## src/rtl/sipo_sync_rst.sv

```systemverilog
//------------------------------------------------------------------------------
// Module      : sipo_sync_rst
// Description : Strobed serial-in, parallel-out deserializer with a valid/ready
//               output port and an overrun pulse for words lost to
//               back-pressure. Optional even-parity trailer bit is enabled by
//               defining SIPO_SYNC_RST_PARITY_EN.
// Revision    : 1.0 - initial release
//------------------------------------------------------------------------------
`default_nettype none

module sipo_sync_rst #(
    parameter int WIDTH = 8
) (
    input  logic             clk,
    input  logic             rst,
    input  logic             d,
    input  logic             en,
    output logic [WIDTH-1:0] word,
    output logic             valid,
    input  logic             ready,
    output logic             overrun,
    output logic             parity_err
);

`ifdef SIPO_SYNC_RST_PARITY_EN
    localparam int NBITS = WIDTH + 1;
`else
    localparam int NBITS = WIDTH;
`endif
    localparam int CW = $clog2(NBITS + 1);
    localparam logic [CW-1:0] c_last = CW'(NBITS - 1);
    localparam logic [CW-1:0] c_one  = CW'(1);

    logic [WIDTH-1:0] r_sr;
    logic [CW-1:0]    r_cnt;
    logic [WIDTH-1:0] r_word;
    logic             r_valid;
    logic             r_overrun;

    logic             w_last;
    logic             w_shift;
    logic [WIDTH-1:0] w_shifted;
    logic [WIDTH-1:0] w_done_word;
    logic             w_out_free;

    assign w_last     = en && (r_cnt == c_last);
    assign w_shifted  = {d, r_sr[WIDTH-1:1]};
    assign w_out_free = !r_valid || ready;

`ifdef SIPO_SYNC_RST_PARITY_EN
    // The trailing parity bit is strobed but never enters the data register.
    logic r_parity_err;
    logic w_parity_bad;

    assign w_shift      = en && !w_last;
    assign w_done_word  = r_sr;
    assign w_parity_bad = (^r_sr) ^ d;
    assign parity_err   = r_parity_err;

    always_ff @(posedge clk) begin
        if (rst) begin
            r_parity_err <= 1'b0;
        end else if (w_last && w_out_free) begin
            r_parity_err <= w_parity_bad;
        end
    end
`else
    logic w_unused_sr0;

    assign w_shift      = en;
    assign w_done_word  = w_shifted;
    assign w_unused_sr0 = r_sr[0];
    assign parity_err   = 1'b0;
`endif

    always_ff @(posedge clk) begin
        if (rst) begin
            r_sr      <= '0;
            r_cnt     <= '0;
            r_word    <= '0;
            r_valid   <= 1'b0;
            r_overrun <= 1'b0;
        end else begin
            r_overrun <= 1'b0;
            if (w_shift) begin
                r_sr <= w_shifted;
            end
            if (en) begin
                r_cnt <= w_last ? '0 : (r_cnt + c_one);
            end
            // A completed word either takes the output or is dropped;
            // collection itself never waits on the consumer.
            if (w_last) begin
                if (w_out_free) begin
                    r_word  <= w_done_word;
                    r_valid <= 1'b1;
                end else begin
                    r_overrun <= 1'b1;
                end
            end else if (r_valid && ready) begin
                r_valid <= 1'b0;
            end
        end
    end

    assign word    = r_word;
    assign valid   = r_valid;
    assign overrun = r_overrun;

endmodule

`default_nettype wire

```

## config.mk

```make
export PLATFORM = asap7
export DESIGN_NAME = sipo_sync_rst
export DESIGN_NICKNAME = d
export VERILOG_FILES = /design/src/rtl/sipo_sync_rst.sv
export SDC_FILE = /design/constraint.sdc
export NUM_CORES = 1
export LEC_CHECK = 0
export BUFFER_PORTS_ARGS = -buffer_cell BUFx4_ASAP7_75t_R
export CAP_MARGIN = 20
export CORE_MARGIN = 1
export CORE_UTILIZATION = 55
export CORNER = TC
export CTS_BUF_LIST = BUFx8_ASAP7_75t_R
export CTS_CLUSTER_SIZE = 20
export DETAILED_ROUTE_END_ITERATION = 10
export PLACE_DENSITY_LB_ADDON = 0.15
export SYNTH_ARGS = -nofsm -noshare
export SYNTH_HDL_FRONTEND = slang
export SYNTH_SLANG_ARGS = --single-unit
```

## constraint.sdc

```tcl
# times in ps, capacitances in fF
create_clock -name clk -period 478 [get_ports clk]
set_input_delay 23.9 -clock clk [delete_from_list [all_inputs] [get_ports clk]]
set_output_delay 23.9 -clock clk [all_outputs]
set_load 0.5 [all_outputs]
```

==> results by group, run 1 <==
Run status
  – Run status: complete, no violations

Layout
  – Ant diodes: 0
  – Commonest non-fill, non-tap cell in the layout: DFFHQNx1
  – Most frequent cells in the layout: 21 x DFFHQNx1, 20 x INVx1, 14 x BUFx4, 9 x AND3x1
  – Layout Area Growth over Synthesis: 16.6%
  – Final #Nets: 111
  – Share of layout cells above drive strength 1: 0.286
  – Post-layout util: 0.701

Place
  – Dpl ws: about 260 ps
  – Port buffer count: 14
  – Routability cong.: 0.497
  – Hpwl dp: 142 µm

Critical path
  – CP Class: register to register
  – Crit path launch type: register
  – WP data arrival: 249 ps
  – Crit Path Max Fanout: 10
  – Req. time, crit path: 508 ps
  – Critical Path End Type: register

Route
  – DRT antenna net count: 0
  – Drt wl/cell: about 1.3 µm
  – Routed WL: 184 µm
  – Vias per cell: 5.86
  – DRC: 0
  – Vias: 815
  – M4 routed WL: 8 µm
  – Wire length on M3: roughly 88 µm
  – M2 WL: about 85 µm
  – Initial DRT Pass Iterations: 2
  – Iteration-0 DRC count of the detailed router: 18

Die
  – I/O pin count: 16
  – Die area: 48.1 µm²
  – Initial Utilization: 0.601
  – Rows: 17
  – Die Height: 6.94 µm
  – Chip width: 6.94 µm
  – CORE AREA: 22.3 µm²

Clock network
  – Postcts setup bufs: 0
  – Clock tree buffer depth: 2
  – Post_cts resized: 0
  – Worst-skew pair later-pin latency: approximately 45 ps
  – Hold_buf cts: 0
  – CTS Root Cell: BUFx8
  – Htree depth: 1
  – CTS clk-pin slew, worst paths: ~16 ps
  – CTS Buf Count: 3
  – Total clock sinks: 21
  – CTS tree: built

Synthesis
  – Post-synth cell types: 22
  – Synthesized area per cell: 0.141 µm²
  – Mapped Cells: 95
  – Yosys synthesis warning count: 1
  – Post-synthesis sequential area ratio: 0.457
  – Syn Nets: 100
  – Synthesized flop and latch total: 21
  – Post-Syn Area: 13.4 µm²

Pwr
  – Lkg Pwr: 13.6 nW
  – Power per standard cell area: 6550 nW/µm²
  – Max rail drop VDD: 3.04 mV

STA
  – Setup TNS: 0 ps
  – RSZ-0062 raised after global routing: no
  – # setup viols final: 0
  – Fin crit share: 0.458
  – Max_slew headroom: 0.715
  – Slew Limit Fails: 0
  – Least-Margin Pin Slew: 91.2 ps
  – Hold Vio Cnt, Final: 0
  – Clock skew: around 2.2 ps
  – Min Tclk post-route: 219 ps
  – Fmax: roughly 4.6 GHz
  – Final WS setup: roughly 260 ps
  – Hold WS: 6.07 ps

GRT
  – Gr usage total: 0.0497
  – Largest net degree at the start of global routing: 13
  – Vias in the first global route: 792
  – Global-route wire length before repair: 323 µm
  – Total congestion overflow: 0

Min path
  – Min-delay worst type: input port to register

Run
  – Max cap viols: 0
## routing by layer
layer  vias up  global-route usage  share of wire
M7           -                   0              0
M6           0                   0              0
M5           0              0.0123          0.011
M4           7              0.0180          0.043
M3          29              0.0955           0.48
M2         440               0.116           0.46
M1         339                   -              -
## layout make-up
type	count	area, µm²
inverters	20	0.889
tie cells	1	0.0437
repair buffers	14	1.43
clock buffers	3	0.525
fillers	108	6.68
multi-input cells	45	5.58
clock inverters	1	0.0437
well taps	34	0.991
flip-flops and latches	21	6.12
## kinds of logic after synthesis
family | after synthesis | share of synthesized area
other | 1 | 0.00326
xor gates and xnor gates | 1 | 0.0120
DFF | 21 | 0.457
and+or+nand+nor | 24 | 0.173
buffers and inverters | 28 | 0.123
AOI/OAI and AO/OA | 20 | 0.232
## cell usage after synthesis
| library cell | n | area, µm² |
|---|---|---|
| AND2x2 | 1 | 0.0875 |
| AND3x1 | 9 | 0.787 |
| AND4x1 | 1 | 0.102 |
| AO21x1 | 1 | 0.0875 |
| AOI21x1 | 1 | 0.117 |
| AOI221x1 | 8 | 1.63 |
| BUFx2 | 4 | 0.292 |
| BUFx3 | 2 | 0.175 |
| BUFx6f | 2 | 0.292 |
| DFFHQNx1 | 21 | 6.12 |
| INVx1 | 19 | 0.831 |
| INVx2 | 1 | 0.0583 |
| NAND2x1 | 7 | 0.612 |
| NOR3x1 | 2 | 0.321 |
| OA211x2 | 8 | 0.933 |
| OA31x2 | 1 | 0.219 |
| OAI21x1 | 1 | 0.117 |
| OR2x2 | 1 | 0.0875 |
| OR3x1 | 1 | 0.0875 |
| OR5x1 | 2 | 0.233 |
| TIELOx1 | 1 | 0.0437 |
| XNOR2x2 | 1 | 0.160 |
## flip-flops by register name, summed over array words and instances (netlist names)
name     cells
word         8
r_sr         7
valid        1
overrun      1
r_cnt        4
## worst paths after layout
path / end / slack (ps) / cells after the start / start
min: valid / 6 / 2 / rst
max: word[1] / 259 / 3 / r_cnt[3]
min reg2reg: word[6] / 61 / 1 / word[6]
max reg2reg: word[1] / 259 / 3 / r_cnt[3]
## critical path: stages (launching register included)
cell	delay [ps]
DFFHQNx1	82
OAI21x1	20
OR5x1	78
AOI221x1	24
## per-stage QoR
| step | total power (W) | area (µm²) | std cells |
|---|---|---|---|
| finish | 0.000102 | 15.6 | 139 |
| global route | 0.000105 | 15.6 | 139 |
| CTS | 0.000102 | 15.6 | 139 |
| detailed placement | 0.0000658 | 15.1 | 135 |
| global placement | 0.0000657 | 15.1 | 135 |
| floorplan | 0.0000646 | 13.4 | 95 |
## power breakdown
group / internal (W) / switching (W)
clock network: 0.0000218 / 0.0000164
logic: 0.00000434 / 0.00000405
registers: 0.0000541 / 0.00000173
total: 0.0000802 / 0.0000222
(Power assumes the default switching activity.)
==> run 2: changes to the inputs <==
--- a/config.mk
+++ b/config.mk
@@ -5,6 +5,7 @@
 export SDC_FILE = /design/constraint.sdc
 export NUM_CORES = 1
 export LEC_CHECK = 0
+export ABC_AREA = 1
 export BUFFER_PORTS_ARGS = -buffer_cell BUFx4_ASAP7_75t_R
 export CAP_MARGIN = 20
 export CORE_MARGIN = 1
==> constraint.sdc (replaced) <==
# times in ps, capacitances in fF
create_clock -name clk -period 220 [get_ports clk]
set_input_delay 11 -clock clk [delete_from_list [all_inputs] [get_ports clk]]
set_output_delay 11 -clock clk [all_outputs]
set_load 0.5 [all_outputs]
==> results by group, run 2 <==
Run status
  – Run status: complete, no violations

Layout
  – Share of layout cells above drive strength 1: 0.508 (+0.223)
  – Layout Area Growth over Synthesis: 18.0%
  – Fillers: 123 (+14%)
  – FF+latch area: 6.12 µm² (unchanged)
  – Post-Layout Cell Count: 154 (+11%)
  – Fin area: 16.7 µm² (+7.1%)
  – Final #Nets: 124 (+12%)
  – Area of the multi-input gates: 6.21 µm² (+11%)
  – Max FFs per register: 8 (unchanged)
  – Ant diodes: 0 (unchanged)
  – Most frequent cells in the layout: 21 x INVx1, 21 x DFFHQNx1, 16 x OA21x2, 14 x BUFx4

Min path
  – Worst Hold Launch: rst
  – Min-delay worst type: input port to register

Clock network
  – Clock tree buffer depth: 2 (unchanged)
  – CTS clk-pin slew, worst paths: 16 ps (about the same)
  – CTS Buf Count: 3 (unchanged)
  – Postcts setup bufs: 0 (unchanged)
  – Htree depth: 1 (unchanged)
  – Post_cts resized: 0 (unchanged)
  – CTS Root Cell: BUFx8
  – CTS tree: built
  – Hold_buf cts: 2 (+2)
  – Total clock sinks: 21 (unchanged)
  – Worst-skew pair later-pin latency: 45 ps (about the same)

Critical path
  – Crit Path Max Fanout: 16 (+6)
  – Reg2reg start: r_cnt[2]
  – Crit path launch type: register
  – Reg2Reg Setup Slack: 21 ps (-238 ps)
  – WP data arrival: 240 ps (-9 ps)
  – Worst R2R End: word[7]
  – Max stage delay on crit path: 66 ps (-16 ps)
  – R2r worst-path depth: 4 (+1)
  – Worst setup startpoint: r_cnt[2]
  – Cell count along the critical path: 4 (+1)
  – Delay-heaviest family, CP: simple AND/OR/NAND/NOR gates
  – Crit path buf inv count: 0 (unchanged)
  – CP Class: register to register
  – Req. time, crit path: 261 ps (-247 ps)
  – Slowest-stage cell, CP: DFFHQNx1
  – Critical Path End Type: register
  – End point of the critical path: word[7]
  – CP Cell Sequence: NOR2x1 -> NAND3x2 -> AND2x2 -> NOR2x2

Pwr
  – Sequential Power Share: 0.530 (-0.015)
  – Sw Pwr: 0.0000496 W (+120%)
  – Lkg Pwr: 16.2 nW (+19%)
  – Power per standard cell area: 13400 nW/µm² (+100%)
  – Max rail drop VDD: 5.41 mV (+78%)
  – Sw frac: 0.221 (+0.00396)
  – Tot Pwr: 0.000224 W (+120%)
  – Combinational power share: 0.097 (+0.015)
  – Clock power frac: 0.372 (about the same)
  – P_int: 0.000175 W (+120%)

STA
  – Setup TNS: 0 ps (unchanged)
  – Clock skew: 1.70 ps (-0.466 ps)
  – Max_slew headroom: 0.744 (+0.0292)
  – Min Tclk post-route: 199 ps (-19.7 ps)
  – Final WS setup: 20.7 ps (-238 ps)
  – Fmax: 5.02 GHz (+9.9%)
  – Hold Vio Cnt, Final: 0 (unchanged)
  – RSZ-0062 raised after global routing: no
  – Fin crit share: 0.906 (+0.448)
  – # setup viols final: 0 (unchanged)
  – Least-Margin Pin Slew: 81.9 ps (-9.33 ps)
  – Slew Limit Fails: 0 (unchanged)

Route
  – DRT antenna net count: 0 (unchanged)
  – Iteration-0 DRC count of the detailed router: 14 (-4)
  – Vias per cell: 4.94 (-16%)
  – Wire length on M3: 77 µm (-13%)
  – Vias: 761 (-6.6%)
  – Routed WL: 168 µm (-8.7%)
  – M2 WL: 72 µm (-15%)
  – M4 routed WL: 11 µm (+38%)
  – DRC: 0 (unchanged)
  – Initial DRT Pass Iterations: 2 (unchanged)
  – Drt wl/cell: 1.09 µm (-18%)

Synthesis
  – Mapped Cells: 102 (+7.4%)
  – Post-synth top area cell: DFFHQNx1
  – Top cells by area, synth: DFFHQNx1 43%, OA21x2 12%, NOR2x2 8.2%
  – Syn Nets: 107 (+7.0%)
  – Post-synthesis sequential area ratio: 0.432 (-0.0254)
  – Dominant synthesized flop cell: DFFHQNx1
  – Yosys synthesis warning count: 1 (unchanged)
  – Post-Syn Area: 14.2 µm² (+5.9%)
  – Synth top area share: 0.432 (-0.0254)
  – Synthesized flop and latch total: 21 (unchanged)
  – Post-synth ARST share: 0 (unchanged)
  – Synth cell count leaders: 21 x DFFHQNx1, 21 x INVx1, 16 x OA21x2
  – Post-synth cell types: 19 (-14%)
  – Synthesized area per cell: 0.139 µm² (-1.4%)

GRT
  – Vias in the first global route: 740 (-6.6%)
  – Global-route wire length before repair: 299 µm (-7.4%)
  – Gr usage total: 0.0488 (-0.000894)
  – Largest net degree at the start of global routing: 21 (+8)
  – Total congestion overflow: 0 (unchanged)

Die
  – CORE AREA: 24.4 µm² (+9.4%)
  – Initial Utilization: 0.581 (-0.0194)
  – Die Height: 7.08 µm (+2.1%)
  – Rows: 18 (+1)
  – Chip width: 7.08 µm (+2.1%)
  – Die area: 50.1 µm² (+4.2%)
  – I/O pin count: 16 (unchanged)

Place
  – Cell total after placement: 148 (+9.6%)
  – Placed cell area: 16.0 µm² (+6.3%)
  – Routability cong.: 0.468 (-5.7%)
  – Dpl ws: 20.1 ps (-238 ps)
  – Hpwl dp: 126 µm (-11%)
  – Port buffer count: 14 (unchanged)

Run
  – Max cap viols: 0 (unchanged)
==> run 2: changes by cell type after synthesis, moves of 6 or more <==
cell      change
AND2x2        +6
AND3x1        -6
OA211x2       -7
AOI221x1      -8
OA21x2       +16
OAI21x1       +7
NOR2x2        +8
==> run 2: cell type report <==
cell class | count | share of cell area
sequential | 21 | 0.366
clock inverter | 1 | 0.00348
tap | 36 | 0.0627
timing repair buffer | 17 | 0.0993
clock buffer | 3 | 0.0314
tie | 1 | 0.00261
inverter | 22 | 0.0636
multi-input combinational | 53 | 0.371
==> run 2: worst min path at each step <==
stage / endpoint / slack [ps] / cells past startpoint
final: r_cnt[2] / 11 / 4
after global routing: r_cnt[2] / 10 / 4
after CTS: r_cnt[2] / 10 / 4
after detailed placement: r_cnt[2] / 45 / 3
after global placement: r_cnt[2] / 44 / 3
after floorplan: r_cnt[2] / 20 / 2
==> run 2: worst register-to-register path: stages, from the launching register on <==
cell and delay (ps):
DFFHQNx1 66, NOR2x1 29, NAND3x2 48, AND2x2 41
NOR2x2 11
==> run 2: metrics by stage <==
stage	hold slack, ps	utilization
after floorplan	20.0	-
after global placement	44.4	0.656
after detailed placement	44.8	0.656
after CTS	9.84	0.686
after global routing	10.3	0.686
final	10.5	0.686
==> run 2: power groups by stage <==
stage          combinational, W  sequential, W   clock, W
3_3_place_gp          0.0000211       0.000123          0
3_5_place_dp          0.0000213       0.000123          0
2_1_floorplan         0.0000195       0.000123          0
6_report              0.0000218       0.000119  0.0000836
4_1_cts               0.0000220       0.000119  0.0000855
5_1_grt               0.0000230       0.000119  0.0000893
==> run 2: cell families (layout without fill, tap and decap cells) <==
logic type | after synthesis | after routing | share of synthesized area
other | 1 | 1 | 0.00308
DFF | 21 | 21 | 0.432
and+or+nand+nor | 27 | 27 | 0.240
buffers and inverters | 27 | 43 | 0.127
AOI/OAI and AO/OA | 26 | 26 | 0.197
==> run 2: routing by layer <==
| layer | GRT usage | share of wire | vias to the layer above |
|---|---|---|---|
| M1 | - | - | 338 |
| M2 | 0.103 | 0.43 | 382 |
| M3 | 0.0880 | 0.46 | 31 |
| M4 | 0.0217 | 0.065 | 10 |
| M5 | 0.0290 | 0.042 | 0 |
| M6 | 0 | 0 | 0 |
| M7 | 0 | 0 | - |
==> run 3: changes to the inputs <==
==> constraint.sdc (replaced) <==
# times in ps, capacitances in fF
create_clock -name clk -period 190 [get_ports clk]
set_input_delay 9.5 -clock clk [delete_from_list [all_inputs] [get_ports clk]]
set_output_delay 9.5 -clock clk [all_outputs]
set_load 0.5 [all_outputs]
==> results by group, run 3 (synthesized netlist as in run 2, its figures left out) <==
Run status
  – Run status: complete, no violations

GRT
  – Largest net degree at the start of global routing: 21 (unchanged)
  – Total congestion overflow: 0 (unchanged)
  – Gr usage total: 0.0497 (+0.000902)
  – Vias in the first global route: 811 (+9.6%)
  – Global-route wire length before repair: 323 µm (+8.0%)

Route
  – Vias: 803 (+5.5%)
  – Initial DRT Pass Iterations: 2 (unchanged)
  – Drt wl/cell: 1.12 µm (+2.6%)
  – DRC: 0 (unchanged)
  – Vias per cell: 5.02 (+1.6%)
  – Iteration-0 DRC count of the detailed router: 19 (+5)
  – Routed WL: 179 µm (+6.5%)
  – DRT antenna net count: 0 (unchanged)

STA
  – Hold Vio Cnt, Final: 0 (unchanged)
  – RSZ-0062 raised after global routing: no
  – Min Tclk post-route: 180 ps (-19.4 ps)
  – Setup TNS: 0 ps (unchanged)
  – # setup viols final: 0 (unchanged)
  – Fin crit share: 0.947 (+0.0411)
  – Fmax: 5.56 GHz (+11%)
  – Slew Limit Fails: 0 (unchanged)
  – Hold WS: 9.46 ps (-1.07 ps)
  – Clock skew: 1.72 ps (+0.0146 ps)
  – Max_slew headroom: 0.860 (+0.116)
  – Least-Margin Pin Slew: 44.7 ps (-37.2 ps)

Critical path
  – Critical Path End Type: register
  – CP Class: register to register
  – Crit path buf inv count: 1 (+1)
  – Req. time, crit path: 231 ps (-29 ps)
  – Delay-heaviest family, CP: simple AND/OR/NAND/NOR gates
  – CP Cell Sequence: NOR3x2 -> NAND3x2 -> BUFx6f -> AND2x2 -> NOR2x2
  – Crit path launch type: register
  – Slowest-stage cell, CP: DFFHQNx1
  – Crit Path Max Fanout: 8 (-8)
  – Max stage delay on crit path: 67 ps (about the same)
  – WP data arrival: 221 ps (-19 ps)

Layout
  – Layout Area Growth over Synthesis: 22.9%
  – Fin area: 17.4 µm² (+4.2%)
  – Ant diodes: 0 (unchanged)
  – Most frequent cells in the layout: 21 x INVx1, 21 x DFFHQNx1, 16 x OA21x2, 14 x BUFx4
  – Max FFs per register: 8 (unchanged)
  – Post-layout util: 0.714 (+0.0287)
  – Final #Nets: 130 (+4.8%)
  – Share of layout cells above drive strength 1: 0.532 (+0.0238)

Die
  – Die area: 50.1 µm² (unchanged)
  – Rows: 18 (unchanged)
  – CORE AREA: 24.4 µm² (unchanged)
  – Die Height: 7.08 µm (unchanged)
  – Initial Utilization: 0.581 (unchanged)
  – Chip width: 7.08 µm (unchanged)
  – I/O pin count: 16 (unchanged)

Clock network
  – Htree depth: 1 (unchanged)
  – CTS Root Cell: BUFx8
  – CTS clk-pin slew, worst paths: 15 ps (about the same)
  – Worst-skew pair later-pin latency: 45 ps (about the same)
  – CTS tree: built
  – CTS Buf Count: 3 (unchanged)
  – Clock tree buffer depth: 2 (unchanged)
  – Post_cts resized: 0 (unchanged)
  – Total clock sinks: 21 (unchanged)
  – Postcts setup bufs: 0 (unchanged)

Pwr
  – Max rail drop VDD: 8.35 mV (+54%)
  – Power per standard cell area: 15100 nW/µm² (+12%)
  – Lkg Pwr: 17.8 nW (+9.4%)
  – Tot Pwr: 0.000263 W (+17%)

Place
  – Port buffer count: 14 (unchanged)
  – Hpwl dp: 134 µm (+6.3%)
  – Placed cell area: 16.7 µm² (+4.4%)
  – Routability cong.: 0.477 (+1.8%)

Min path
  – Min-delay worst type: input port to register

Run
  – Max cap viols: 0 (unchanged)
-- run 3: cell types whose count changed in the layout (fill, tap and decap cells not counted), sizes merged --
cell  change
BUF       +6
-- run 3: through the flow --
step,setup slack (ps),std cells
finish,10.1,160
global route,5.46,160
CTS,11.5,160
detailed placement,9.30,154
global placement,11.5,154
floorplan,0.844,102
-- run 3: timing repair --
item | CTS | global route
endpoints found under the setup margin | 0 | 0
hold endpoints to repair | 3 | 0
hold buffers | 2 | 0
-- run 3: final timing paths --
kind,from,end,slack (ps),cells after the start
hold reg to reg,word[1],word[1],70,2
setup reg to reg,r_cnt[0],word[0],10,5
hold / removal,rst,r_cnt[2],9,4
setup / recovery,r_cnt[0],word[0],10,5
-- run 3: area by class of cell --
type | count | area (µm²)
Multi-Input combinational cell | 53 | 6.21
Tap cell | 36 | 1.05
Clock inverter | 1 | 0.0583
Timing Repair Buffer | 23 | 2.36
Tie cell | 1 | 0.0437
Fill cell | 134 | 6.97
Inverter | 22 | 1.06
Sequential cell | 21 | 6.12
Clock buffer | 3 | 0.525
-- run 3: worst min-delay path: cells and delay by family --
family,cells,cell delay (ps)
AO/OA/AOI/OAI,2,23
buffers and inverters,2,35
-- run 3: where the power goes --
group	total, W	internal, W	leakage, nW	switching (W)
clock	0.0000974	0.0000552	0.767	0.0000422
sequential	0.000138	0.000136	4.66	0.00000209
combinational	0.0000280	0.0000136	12.3	0.0000143
total	0.000263	0.000204	17.8	0.0000586
-- run 3: per-layer routing --
layer	GRT usage	routed length, µm
M2	0.101	79
M3	0.0994	82
M4	0.0225	11
M5	0.0205	6
M6	0	0
M7	0	0
